<file path="src/rtl/uart_tx_fifo.sv">
// uart_tx_fifo: transmit FIFO feeding a UART serialiser.
// Bytes pushed with Load_Data are queued and sent back-to-back on Tx.
// Each frame is start, data (LSB first), optional parity, then stop.
// Every output comes straight from a register.
module uart_tx_fifo #(
    parameter int DATA_BITS    = 8,
    parameter int FIFO_WIDTH   = 2,
    parameter int CLKS_PER_BIT = 16,
    parameter int PARITY_EN    = 1,
    parameter int PARITY_ODD   = 0
) (
    input  logic                 clk,
    input  logic                 rst,
    input  logic [DATA_BITS-1:0] Tx_Data,
    input  logic                 Load_Data,
    input  logic                 BIST_Mode,
    output logic                 Tx,
    output logic                 Tx_Busy,
    output logic                 Tx_Done,
    output logic                 FIFO_Empty,
    output logic                 FIFO_Full,
    output logic                 FIFO_Overflow
);

    localparam int ENTRIES = 2 ** FIFO_WIDTH;
    localparam int CNT_W   = FIFO_WIDTH + 1;
    localparam int BAUD_W  = (CLKS_PER_BIT > 1) ? $clog2(CLKS_PER_BIT) : 1;
    localparam int BIT_W   = (DATA_BITS > 1) ? $clog2(DATA_BITS) : 1;

    localparam logic [BAUD_W-1:0]     BAUD_LAST = BAUD_W'(CLKS_PER_BIT - 1);
    localparam logic [BAUD_W-1:0]     BAUD_ONE  = BAUD_W'(1);
    localparam logic [BIT_W-1:0]      BIT_LAST  = BIT_W'(DATA_BITS - 1);
    localparam logic [BIT_W-1:0]      BIT_ONE   = BIT_W'(1);
    localparam logic [CNT_W-1:0]      CNT_FULL  = CNT_W'(ENTRIES);
    localparam logic [CNT_W-1:0]      CNT_ONE   = CNT_W'(1);
    localparam logic [FIFO_WIDTH-1:0] PTR_ONE   = FIFO_WIDTH'(1);

    typedef enum logic [2:0] {
        S_IDLE   = 3'd0,
        S_START  = 3'd1,
        S_DATA   = 3'd2,
        S_PARITY = 3'd3,
        S_STOP   = 3'd4
    } state_t;

    // Parity bit for one frame: even = XOR of data, odd = its inverse.
    function automatic logic frame_parity(input logic [DATA_BITS-1:0] d);
        logic p;
        p = ^d;
        if (PARITY_ODD != 0) begin
            return ~p;
        end else begin
            return p;
        end
    endfunction

    logic [DATA_BITS-1:0]  mem_q [ENTRIES];
    logic [FIFO_WIDTH-1:0] wr_ptr_q, wr_ptr_d, rd_ptr_q, rd_ptr_d;
    logic [CNT_W-1:0]      count_q, count_d;
    logic                  empty_q, empty_d, full_q, full_d, ovf_q, ovf_d;

    state_t                state_q, state_d;
    logic [BAUD_W-1:0]     baud_q, baud_d;
    logic [BIT_W-1:0]      bit_q, bit_d;
    logic [DATA_BITS-1:0]  shift_q, shift_d;
    logic                  par_q, par_d;
    logic                  tx_q, tx_d, busy_q, busy_d, done_q, done_d;

    logic                  pop_s, push_ok_s, can_start_s, baud_end_s;
    logic [DATA_BITS-1:0]  head_s;

    // Frame sequencer: decides pops and the next serial line level.
    always_comb begin
        state_d     = state_q;
        baud_d      = baud_q;
        bit_d       = bit_q;
        shift_d     = shift_q;
        par_d       = par_q;
        tx_d        = tx_q;
        busy_d      = busy_q;
        done_d      = 1'b0;
        pop_s       = 1'b0;
        head_s      = mem_q[rd_ptr_q];
        can_start_s = (count_q != {CNT_W{1'b0}}) && !BIST_Mode;
        baud_end_s  = (baud_q == BAUD_LAST);
        case (state_q)
            S_IDLE: begin
                tx_d   = 1'b1;
                busy_d = 1'b0;
                baud_d = {BAUD_W{1'b0}};
                if (can_start_s) begin
                    pop_s   = 1'b1;
                    state_d = S_START;
                    tx_d    = 1'b0;
                    busy_d  = 1'b1;
                    shift_d = head_s;
                    par_d   = frame_parity(head_s);
                end else begin
                    state_d = S_IDLE;
                end
            end
            S_START: begin
                if (baud_end_s) begin
                    baud_d  = {BAUD_W{1'b0}};
                    bit_d   = {BIT_W{1'b0}};
                    tx_d    = shift_q[0];
                    state_d = S_DATA;
                end else begin
                    baud_d = baud_q + BAUD_ONE;
                end
            end
            S_DATA: begin
                if (baud_end_s) begin
                    baud_d = {BAUD_W{1'b0}};
                    if (bit_q == BIT_LAST) begin
                        if (PARITY_EN != 0) begin
                            state_d = S_PARITY;
                            tx_d    = par_q;
                        end else begin
                            state_d = S_STOP;
                            tx_d    = 1'b1;
                        end
                    end else begin
                        bit_d   = bit_q + BIT_ONE;
                        shift_d = shift_q >> 1;
                        tx_d    = shift_d[0];
                    end
                end else begin
                    baud_d = baud_q + BAUD_ONE;
                end
            end
            S_PARITY: begin
                if (baud_end_s) begin
                    baud_d  = {BAUD_W{1'b0}};
                    state_d = S_STOP;
                    tx_d    = 1'b1;
                end else begin
                    baud_d = baud_q + BAUD_ONE;
                end
            end
            S_STOP: begin
                if (baud_end_s) begin
                    baud_d = {BAUD_W{1'b0}};
                    done_d = 1'b1;
                    if (can_start_s) begin
                        // Chain straight into the next start bit, no idle gap.
                        pop_s   = 1'b1;
                        state_d = S_START;
                        tx_d    = 1'b0;
                        shift_d = head_s;
                        par_d   = frame_parity(head_s);
                    end else begin
                        state_d = S_IDLE;
                        tx_d    = 1'b1;
                        busy_d  = 1'b0;
                    end
                end else begin
                    baud_d = baud_q + BAUD_ONE;
                end
            end
            default: begin
                state_d = S_IDLE;
                tx_d    = 1'b1;
                busy_d  = 1'b0;
                baud_d  = {BAUD_W{1'b0}};
            end
        endcase
    end

    // FIFO bookkeeping: a push into a full FIFO is accepted only when a pop frees a slot on the same edge.
    always_comb begin
        push_ok_s = Load_Data && ((count_q != CNT_FULL) || pop_s);
        wr_ptr_d  = push_ok_s ? (wr_ptr_q + PTR_ONE) : wr_ptr_q;
        rd_ptr_d  = pop_s ? (rd_ptr_q + PTR_ONE) : rd_ptr_q;
        case ({push_ok_s, pop_s})
            2'b10:   count_d = count_q + CNT_ONE;
            2'b01:   count_d = count_q - CNT_ONE;
            default: count_d = count_q;
        endcase
        if (Load_Data && !push_ok_s) begin
            ovf_d = 1'b1;
        end else if (pop_s) begin
            ovf_d = 1'b0;
        end else begin
            ovf_d = ovf_q;
        end
        empty_d = (count_d == {CNT_W{1'b0}});
        full_d  = (count_d == CNT_FULL);
    end

    // State registers with synchronous active-low reset.
    always_ff @(posedge clk) begin
        if (!rst) begin
            state_q  <= S_IDLE;
            baud_q   <= {BAUD_W{1'b0}};
            bit_q    <= {BIT_W{1'b0}};
            shift_q  <= {DATA_BITS{1'b0}};
            par_q    <= 1'b0;
            tx_q     <= 1'b1;
            busy_q   <= 1'b0;
            done_q   <= 1'b0;
            wr_ptr_q <= {FIFO_WIDTH{1'b0}};
            rd_ptr_q <= {FIFO_WIDTH{1'b0}};
            count_q  <= {CNT_W{1'b0}};
            empty_q  <= 1'b1;
            full_q   <= 1'b0;
            ovf_q    <= 1'b0;
        end else begin
            state_q  <= state_d;
            baud_q   <= baud_d;
            bit_q    <= bit_d;
            shift_q  <= shift_d;
            par_q    <= par_d;
            tx_q     <= tx_d;
            busy_q   <= busy_d;
            done_q   <= done_d;
            wr_ptr_q <= wr_ptr_d;
            rd_ptr_q <= rd_ptr_d;
            count_q  <= count_d;
            empty_q  <= empty_d;
            full_q   <= full_d;
            ovf_q    <= ovf_d;
        end
    end

    // FIFO storage; contents need no reset because the pointers define validity.
    always_ff @(posedge clk) begin
        if (push_ok_s) begin
            mem_q[wr_ptr_q] <= Tx_Data;
        end
    end

    assign Tx            = tx_q;
    assign Tx_Busy       = busy_q;
    assign Tx_Done       = done_q;
    assign FIFO_Empty    = empty_q;
    assign FIFO_Full     = full_q;
    assign FIFO_Overflow = ovf_q;

endmodule

</file>
<file path="config.mk">
export PLATFORM = ihp-sg13g2
export DESIGN_NAME = uart_tx_fifo
export DESIGN_NICKNAME = d
export VERILOG_FILES = /design/src/rtl/uart_tx_fifo.sv
export SDC_FILE = /design/constraint.sdc
export NUM_CORES = 1
export LEC_CHECK = 0
export ABC_AREA = 1
export BUFFER_PORTS_ARGS = -buffer_cell sg13g2_buf_2
export CORE_ASPECT_RATIO = 1.5
export CORE_MARGIN = 20
export CORE_UTILIZATION = 39
export DETAILED_ROUTE_END_ITERATION = 6
export SLEW_MARGIN = 30
export SYNTH_ARGS = -nofsm -noshare
export SYNTH_HDL_FRONTEND = slang
export SYNTH_SLANG_ARGS = --single-unit
export TNS_END_PERCENT = 30
</file>
<file path="constraint.sdc">
create_clock -name clk -period 1.48 [get_ports clk]
set_input_delay 0.222 -clock clk [delete_from_list [all_inputs] [get_ports clk]]
set_output_delay 0.222 -clock clk [all_outputs]
set_load 0.1 [all_outputs]
</file>
==> results of run 1 <==
## report_power, final
| part | switching [mW] | internal (mW) |
|---|---|---|
| Clock | 0.643 | 1.64 |
| Sequential | 0.224 | 3.24 |
| Combinational | 1.12 | 0.778 |
## cell families (layout without fill, tap and decap cells)
kind of cell,count (synthesis),in the layout,synth area share [%]
and+or+nand+nor,208,208,26.9
AOI/OAI and AO/OA,78,78,11.9
DFF,66,66,52.3
buffers and inverters,51,120,6.58
xor gates and xnor gates,9,9,2.11
other,1,66,0.117
## stage by stage
| step | setup WS, ns | hold slack (ns) | total power, mW |
|---|---|---|---|
| final | 0.118 | 0.158 | 7.66 |
| after global routing | 0.00251 | 0.153 | 8.08 |
| after CTS | 0.113 | 0.146 | 7.71 |
| after detailed placement | 0.123 | 0.279 | 5.38 |
| after global placement | 0.164 | 0.267 | 5.32 |
| after floorplan | 0.295 | 0.257 | 4.95 |
## layout make-up
| class | count | area share (%) |
|---|---|---|
| Multi-Input combinational cell | 295 | 32.7 |
| Timing Repair Buffer | 53 | 6.16 |
| Inverter | 36 | 2.62 |
| Tie cell | 66 | 6.18 |
| Clock inverter | 14 | 0.983 |
| Sequential cell | 66 | 41.7 |
| Clock buffer | 17 | 9.67 |
## worst max path at each step
stage	start	cells past startpoint	to
3_5_place_dp	BIST_Mode	10	mem_q[3][4]
5_1_grt	flip-flop	10	par_q
6_report	state_q[1]	8	mem_q[0][6]
2_1_floorplan	state_q[0]	10	mem_q[3][6]
3_3_place_gp	BIST_Mode	10	mem_q[3][4]
4_1_cts	baud_q[0]	11	mem_q[1][0]
## worst reg2reg max path, stage delays in order (launching register included)
cell      delay [ns]
dfrbpq_1        0.20
nor2_2          0.12
nand2b_2        0.07
a21oi_2         0.08
nand2_2         0.10
a21oi_2         0.13
nand3_1         0.25
buf_4           0.17
o21ai_1         0.10
## state kept, by name, summed over array words and instances, names as in the netlist, 2 cells and up, named ones only
signal	count
baud_q	4
bit_q	3
count_q	3
mem_q	32
rd_ptr_q	2
shift_q	8
state_q	3
wr_ptr_q	2
## cell usage in the layout (no fill, tap or decap)
| cell | count |
|---|---|
| nand2b_1 | 1 |
| nand2_2 | 5 |
| and2_1 | 2 |
| buf_2 | 21 |
| buf_1 | 27 |
| a22oi_1 | 1 |
| buf_16 | 16 |
| buf_4 | 3 |
| nor2_1 | 42 |
| nand2_1 | 97 |
| buf_8 | 3 |
| dfrbpq_1 | 65 |
| nand3_1 | 21 |
| xnor2_1 | 6 |
| dfrbpq_2 | 1 |
| nand2b_2 | 1 |
| tiehi | 66 |
| nor3_1 | 14 |
| nor2b_2 | 1 |
| inv_2 | 4 |
| a21oi_2 | 4 |
| nor2b_1 | 18 |
| a21oi_1 | 41 |
| nor2_2 | 5 |
| xor2_1 | 3 |
| a221oi_1 | 1 |
| o21ai_1 | 31 |
| nor4_1 | 1 |
| inv_1 | 46 |
## repair_timing
action / in CTS / in global routing
setup buffers: 0 / 6
gates resized for setup: 0 / 2
setup endpoints to repair: 0 / 12
## layer usage
| layer | track usage, % | vias up | wire length (um) | part of all wire [%] |
|---|---|---|---|---|
| Metal1 | - | 1573 | - | - |
| Metal2 | 14.7 | 1150 | 6080 | 62 |
| Metal3 | 7.09 | 31 | 3520 | 36 |
| Metal4 | 0 | 0 | 149 | 1.5 |
| Metal5 | 0 | - | 0 | 0 |
==> results.json, run 1 <==
{
  "status": "complete, but fails checks",
  "violations": "fanout limit",
  "r2r_start": "state_q[1]",
  "ir_drop_uv": 26600,
  "ctsLongestPathBuffers": 2,
  "dieArea_sq_um": 27700,
  "tightest_slew_ns": 0.252,
  "root_buffer": "buf_8",
  "crit_top_cell": "a21oi_2",
  "synth-seq-cells": 66,
  "grt_pass1_wl_um": 16000,
  "wl_per_cell_um": 17.8,
  "drt-pass1-iter-count": 4,
  "grt_util_all_layers_pct": 5.23,
  "reg2reg_to": "mem_q[0][6]",
  "cts_sinks": 66,
  "cp_num_buf_inv": 1,
  "fp.dieW_um": 143,
  "area.sequential_sq_um": 3240,
  "ant_nets": 0,
  "critical_path_class": "reg2reg",
  "holdPathStages": 3,
  "nFillCells": 924,
  "multi_input_area_sq_um": 2530,
  "dieHeight_um": 194,
  "grt_start_max_net_pins": 17,
  "synth_flop_cell": "dfrbpq_1",
  "syn_avg_cell_area_sq_um": 15.0,
  "min_path_type": "in2reg",
  "maxSlewViolCount": 0,
  "synth_area_leaders": "dfrbpq_1 52%, nand2_1 11%, a21oi_1 6.0%, nor2_1 4.9%, o21ai_1 4.6%",
  "fin_crit_sh_pct": 92.0,
  "maxSlewHeadroom_pct": 89.9,
  "synth_top_area_share_pct": 52.3,
  "p_per_area_nw_per_um2": 988,
  "htreeDepth": 4,
  "gp_congestion": 0.473,
  "cp_top_family": "simple AND/OR/NAND/NOR gates",
  "dp.cells": 510,
  "p_leak_nw": 521,
  "grt_overflow": 0,
  "cts_made_buffers": 17,
  "synthDistinctLibCells": 27,
  "diodes": 0,
  "reg2reg_slack_ns": 0.12,
  "vias": 2754,
  "dpl.hpwl_um": 7690,
  "grt_pass1_vias": 2746,
  "synth_most_common_cell": "nand2_1",
  "row_count": 40,
  "drv_cap": 0,
  "final_cell_count_no_fill": 547,
  "crit_arrival_ns": 1.51,
  "min_to": "FIFO_Overflow",
  "reg2regPathDepth": 8,
  "yosysWarnings": 1,
  "hp-start": "Load_Data",
  "start_util_pct": 40.0,
  "finalSetupViolations": 0,
  "drive_above_1_share_pct": 11.7,
  "cp-end-kind": "flip-flop",
  "drv_fanout": 1,
  "max_freq_mhz": 734,
  "clk_pin_slew_ns": 0.03,
  "synthesis.area_sq_um": 6180,
  "drt_iter0_drc": 106,
  "yosys.area.top_type": "dfrbpq_1",
  "nNetsFinal": 547,
  "rsz0062_at_grt": "no",
  "cpMaxStageDelayCell": "nand3_1",
  "syn2layout_area_growth_pct": 25.5,
  "final_util_pct": 50.1,
  "port_buffers": 17,
  "hold_viol": 0,
  "worstPathCellList": "nor2_2 > nand2b_2 > a21oi_2 > nand2_2 > a21oi_2 > nand3_1 > buf_4 > o21ai_1",
  "final_area_sq_um": 7750,
  "setup_tns_ns": 0,
  "crit_required_ns": 1.63,
  "drc": 0,
  "routed_wl_um": 9740,
  "yosysSeqAreaShare_pct": 52.3,
  "well_tap_count": 0,
  "vias_per_cell": 5.03,
  "fin_crit_ns": 1.36,
  "clkLatencyLatePin_ns": 0.29,
  "synth_commonest_cells": "97 x nand2_1, 66 x dfrbpq_1, 42 x nor2_1",
  "start_kind": "flip-flop",
  "finClkSkew_ns": 0.00709,
  "io_pins": 18,
  "tritoncts": "done",
  "crit_path_max_fanout": 8,
  "hold_buffers": 0,
  "synth_cells": 413,
  "coreArea_sq_um": 15500,
  "placed_area_sq_um": 6870,
  "max_stage_delay_ns": 0.25,
  "antenna_found_initial": 0
}
No activity file was read; power rests on OpenSTA's default activity.
==> inputs of run 2 (changes only) <==
==> constraint.sdc (replaced) <==
create_clock -name clk -period 1.3 [get_ports clk]
set_input_delay 0.195 -clock clk [delete_from_list [all_inputs] [get_ports clk]]
set_output_delay 0.195 -clock clk [all_outputs]
set_load 0.1 [all_outputs]
==> run 2 against run 1 <==
Against the previous run: register-to-register slack worse by 0.08 ns; core utilization up 1.8 points; highest routed layer unchanged; critical path type unchanged; cell count up 2.9%; critical endpoint is now mem_q[2][4]; clock-buffer cell count unchanged; the run still ends with fanout limit unresolved.
==> results.json, run 2 (same netlist as run 1, synthesis figures left out) <==
{
  "status": "complete, but fails checks",
  "violations": "fanout limit",
  "p_int_mw": 6.58,
  "htreeDepth": 4,
  "crit_top_cell": "nand2_2",
  "drv_fanout": 1,
  "port_buffers": 17,
  "well_tap_count": 0,
  "drc": 0,
  "grt_overflow": 0,
  "grt_start_max_net_pins": 17,
  "final_util_pct": 52.0,
  "drt_iter0_drc": 152,
  "cpMaxStageDelayCell": "dfrbpq_2",
  "fin_crit_sh_pct": 97.0,
  "vias": 2874,
  "top_regs": "mem_q x32, shift_q x8, baud_q x4",
  "crit_path_max_fanout": 8,
  "start_kind": "flip-flop",
  "cts_sinks": 66,
  "rsz0062_at_grt": "yes",
  "tightest_slew_ns": 0.227,
  "drive_above_1_share_pct": 16.3,
  "power.switching_mw": 2.36,
  "regMostFlops": "mem_q",
  "vias_per_cell": 5.10,
  "max_stage_delay_ns": 0.19,
  "start_util_pct": 40.0,
  "crit_arrival_ns": 1.42,
  "critical_path_class": "reg2reg",
  "hold_buffers": 0,
  "maxSlewViolCount": 0,
  "worstPathCellList": "nand2_2 > nor2b_2 > nand2_2 > nand2_2 > nand2_2 > a21oi_2 > buf_1 > nand3_1 > buf_4 > buf_8 > o21ai_1",
  "io_pins": 18,
  "ant_nets": 0,
  "switching_share_pct": 26.4,
  "p_leak_nw": 507,
  "dpl.hpwl_um": 7700,
  "largest_reg_flops": 32,
  "drt-pass1-iter-count": 4,
  "finClkSkew_ns": 0.00871,
  "grt_pass1_vias": 2861,
  "hold_viol": 0,
  "diodes": 0,
  "total_power_mw": 8.94,
  "crit_required_ns": 1.46,
  "dieArea_sq_um": 27700,
  "mostFrequentLayoutCell": "nand2_1",
  "gp_congestion": 0.474,
  "min_path_type": "in2reg",
  "clkLatencyLatePin_ns": 0.30,
  "tritoncts": "done",
  "row_count": 40,
  "root_buffer": "buf_8",
  "ir_drop_uv": 8260,
  "clock_power_share_pct": 29.4,
  "nFillCells": 917,
  "routed_wl_um": 10100,
  "fin_crit_ns": 1.26,
  "cts_made_buffers": 17,
  "power_frac_comb_pct": 26.4,
  "max_freq_mhz": 793,
  "syn2layout_area_growth_pct": 30.1,
  "wl_per_cell_um": 18.0,
  "ctsLongestPathBuffers": 2,
  "grt_util_all_layers_pct": 5.46,
  "power_frac_seq_pct": 44.3,
  "antenna_found_initial": 0,
  "finalSetupViolations": 0,
  "p_per_area_nw_per_um2": 1110,
  "dieHeight_um": 194,
  "drv_cap": 0,
  "maxSlewHeadroom_pct": 90.9,
  "clk_pin_slew_ns": 0.03,
  "nNetsFinal": 563,
  "coreArea_sq_um": 15500,
  "final_cell_mix": "92 x nand2_1, 66 x tiehi, 61 x dfrbpq_1, 45 x inv_1",
  "cp-end-kind": "flip-flop",
  "fp.dieW_um": 143,
  "grt_pass1_wl_um": 16500
}
[run 2: routing by layer]
layer / part of all wire (%) / wire (um) / GRT usage [%] / up-vias
Metal1: - / - / - / 1611
Metal2: 61 / 6210 / 15.3 / 1233
Metal3: 37 / 3760 / 7.50 / 30
Metal4: 1.5 / 149 / 0 / 0
Metal5: 0 / 0 / 0 / -
[run 2: layout make-up]
| class | instances | area [sq um] | share of cell area, % |
|---|---|---|---|
| flip-flops and latches | 66 | 3240 | 40.3 |
| clock buffers | 17 | 749 | 9.32 |
| multi-input cells | 295 | 2600 | 32.4 |
| inverters | 36 | 212 | 2.64 |
| clock inverters | 14 | 76.2 | 0.948 |
| repair buffers | 69 | 675 | 8.40 |
| tie cells | 66 | 479 | 5.96 |
[run 2: power groups by stage]
stage	sequential [mW]	combinational, mW	clock [mW]
2_1_floorplan	4.02	1.62	0
3_3_place_gp	3.95	2.19	0
3_5_place_dp	3.97	2.23	0
4_1_cts	3.95	2.26	2.68
5_1_grt	4.02	2.64	2.77
6_report	3.96	2.36	2.63
[run 2: path summary, 6_finish.rpt]
| path | from | to | slack [ns] | cells past startpoint |
|---|---|---|---|---|
| worst min-delay path | Load_Data | FIFO_Overflow | 0.12 | 3 |
| worst min register to register | Tx_Busy | Tx_Busy | 0.29 | 2 |
| worst max-delay path | baud_q[0] | mem_q[2][4] | 0.04 | 11 |
| worst max register to register | baud_q[0] | mem_q[2][4] | 0.04 | 11 |
[run 2: worst max-delay path, delay by kind of cell (launching register included)]
| kind | cells | cell delay (ns) |
|---|---|---|
| and+or+nand+nor | 6 | 0.43 |
| buffers and inverters | 3 | 0.29 |
| AOI/OAI and AO/OA | 2 | 0.21 |
| DFF | 1 | 0.19 |
[run 2: repair_timing]
item                       4_1_cts  5_1_grt
setup buffers                    0        8
setup endpoints to repair        1       43
resized for setup                2       29
pin swaps                        0       11
[run 2: stage by stage]
step	cells	setup TNS (ns)	setup slack, ns	hold slack, ns	cell area [sq um]
2_1_floorplan	478	0	0.115	0.257	6650
4_1_cts	555	0	0.0167	0.106	7860
3_5_place_dp	524	-0.0570	-0.0570	0.277	7030
3_3_place_gp	524	-0.0246	-0.0246	0.269	7030
5_1_grt	563	-0.964	-0.0712	0.103	8040
6_report	563	0	0.0391	0.124	8040
==> inputs of run 3 (changes only) <==
--- a/config.mk
+++ b/config.mk
@@ -7,10 +7,13 @@
 export LEC_CHECK = 0
 export ABC_AREA = 1
 export BUFFER_PORTS_ARGS = -buffer_cell sg13g2_buf_2
+export CELL_PAD_IN_SITES_DETAIL_PLACEMENT = 1
+export CELL_PAD_IN_SITES_GLOBAL_PLACEMENT = 1
 export CORE_ASPECT_RATIO = 1.5
 export CORE_MARGIN = 20
 export CORE_UTILIZATION = 39
 export DETAILED_ROUTE_END_ITERATION = 6
+export PLACE_DENSITY_LB_ADDON = 0.1
 export SLEW_MARGIN = 30
 export SYNTH_ARGS = -nofsm -noshare
 export SYNTH_HDL_FRONTEND = slang
==> run 3 against run 2 <==
Against the previous run: die area stayed put; via count is 0.10% lower; design area hardly changed; total power is 0.59% higher; the flow still finishes with violations (fanout limit).
==> results.json, run 3 (same netlist as run 1, synthesis figures left out) <==
{
  "status": "complete, but fails checks",
  "violations": "fanout limit",
  "area.sequential_sq_um": 3240,
  "top_regs": "mem_q x32, shift_q x8, baud_q x4",
  "maxSlewHeadroom_pct": 91.4,
  "root_buffer": "buf_8",
  "crit_path_max_fanout": 6,
  "nFillCells": 1075,
  "routed_wl_um": 11200,
  "p_leak_nw": 461,
  "start_util_pct": 40.0,
  "drt_iter0_drc": 153,
  "wl_per_cell_um": 20.0,
  "cts_made_buffers": 17,
  "r2r_start": "baud_q[0]",
  "vias": 2871,
  "fin_crit_ns": 1.21,
  "diodes": 0,
  "ir_drop_uv": 10100,
  "hp-start": "Tx_Data[4]",
  "min_to": "mem_q[1][4]",
  "crit_arrival_ns": 1.38,
  "clkLatencyLatePin_ns": 0.30,
  "max_freq_mhz": 829,
  "mostFrequentLayoutCell": "nand2_1",
  "final_cell_mix": "92 x nand2_1, 66 x tiehi, 61 x dfrbpq_1, 44 x inv_1, 37 x a21oi_1",
  "rsz0062_at_grt": "yes",
  "grt_pass1_vias": 3016,
  "max_stage_delay_ns": 0.19,
  "reg2reg_slack_ns": 0.09,
  "min_path_type": "in2reg",
  "fp.dieW_um": 143,
  "multi_input_area_sq_um": 2610,
  "port_buffers": 17,
  "fin_hold_ws_ns": 0.123,
  "tightest_slew_ns": 0.215,
  "regMostFlops": "mem_q",
  "tritoncts": "done",
  "drv_cap": 0,
  "ctsLongestPathBuffers": 2,
  "dieArea_sq_um": 27700,
  "row_count": 40,
  "fin_crit_sh_pct": 92.8,
  "cp-end-kind": "flip-flop",
  "p_per_area_nw_per_um2": 1120,
  "final_util_pct": 52.0,
  "io_pins": 18,
  "holdPathStages": 3,
  "maxSlewViolCount": 0,
  "antenna_found_initial": 0,
  "crit_required_ns": 1.47,
  "clk_pin_slew_ns": 0.03,
  "finClkSkew_ns": 0.00980,
  "dieHeight_um": 194,
  "well_tap_count": 0,
  "ant_nets": 0,
  "dpl.hpwl_um": 8510,
  "reg2regPathDepth": 10,
  "syn2layout_area_growth_pct": 30.1,
  "drive_above_1_share_pct": 17.7,
  "largest_reg_flops": 32,
  "critical_path_class": "reg2reg",
  "start_kind": "flip-flop",
  "finalSetupViolations": 0,
  "hold_viol": 0,
  "gp_congestion": 0.475,
  "total_power_mw": 8.99,
  "vias_per_cell": 5.14,
  "coreArea_sq_um": 15500,
  "cts_sinks": 66,
  "drv_fanout": 1,
  "htreeDepth": 4,
  "drc": 0,
  "nNetsFinal": 559,
  "grt_util_all_layers_pct": 5.97,
  "grt_overflow": 0,
  "grt_start_max_net_pins": 17,
  "reg2reg_to": "shift_q[2]",
  "drt-pass1-iter-count": 4,
  "cpMaxStageDelayCell": "dfrbpq_2",
  "grt_pass1_wl_um": 18200,
  "worstPathCellList": "nand2_2 > nor2b_2 > nand2_2 > buf_2 > nor2_1 > o21ai_1 > inv_2 > buf_2 > o21ai_1 > a21oi_1",
  "setup_tns_ns": 0
}
-- run 3: cell types whose count changed in the layout (fill, tap and decap cells not counted), sizes merged --
cell / change
buf: -4
-- run 3: cell type report --
class | count | area share [%]
Sequential cell | 66 | 40.3
Tie cell | 66 | 5.96
Clock inverter | 14 | 0.948
Inverter | 36 | 2.62
Clock buffer | 17 | 9.32
Multi-Input combinational cell | 295 | 32.4
Timing Repair Buffer | 65 | 8.37
-- run 3: routing by layer --
layer   routed length [um]  track usage [%]
Metal3                4150             8.23
Metal5                   0                0
Metal4                  85                0
Metal2                6940             16.7
-- run 3: how the worst max path moves through the flow --
stage,startpoint,endpoint,slack [ns],cells past startpoint
floorplan,state_q[0],mem_q[3][6],0.11,10
global placement,flip-flop,par_q,-0.02,10
detailed placement,flip-flop,par_q,-0.04,10
CTS,state_q[1],shift_q[2],0.006,11
global route,baud_q[0],mem_q[0][0],-0.03,10
finish,baud_q[0],shift_q[2],0.09,10
-- run 3: critical path, delay by kind of cell, from the launching register on --
family	cells	cell delay, ns
buf+inv	3	0.29
flops	1	0.19
simple gates	4	0.33
compound gates	3	0.28
-- run 3: report_power, final --
group / total [mW] / internal [mW] / switching [mW]
Clock: 2.63 / 1.87 / 0.762
Combinational: 2.40 / 1.01 / 1.38
Sequential: 3.96 / 3.70 / 0.260
Total: 8.99 / 6.59 / 2.41
-- run 3: timing repair --
item / 4_1_cts / 5_1_grt
setup buffers: 0 / 10
pin swaps: 0 / 11
gates cloned: 0 / 0
resized for setup: 3 / 37
hold buffers: 0 / 0
setup endpoints to repair: 1 / 47
-- run 3: per-stage QoR --
stage,instances,cell area (sq um),setup WS (ns)
floorplan,478,6650,0.115
global placement,519,6980,-0.0187
detailed placement,519,6980,-0.0380
CTS,550,7810,0.00561
global route,559,8040,-0.0288
finish,559,8040,0.0941
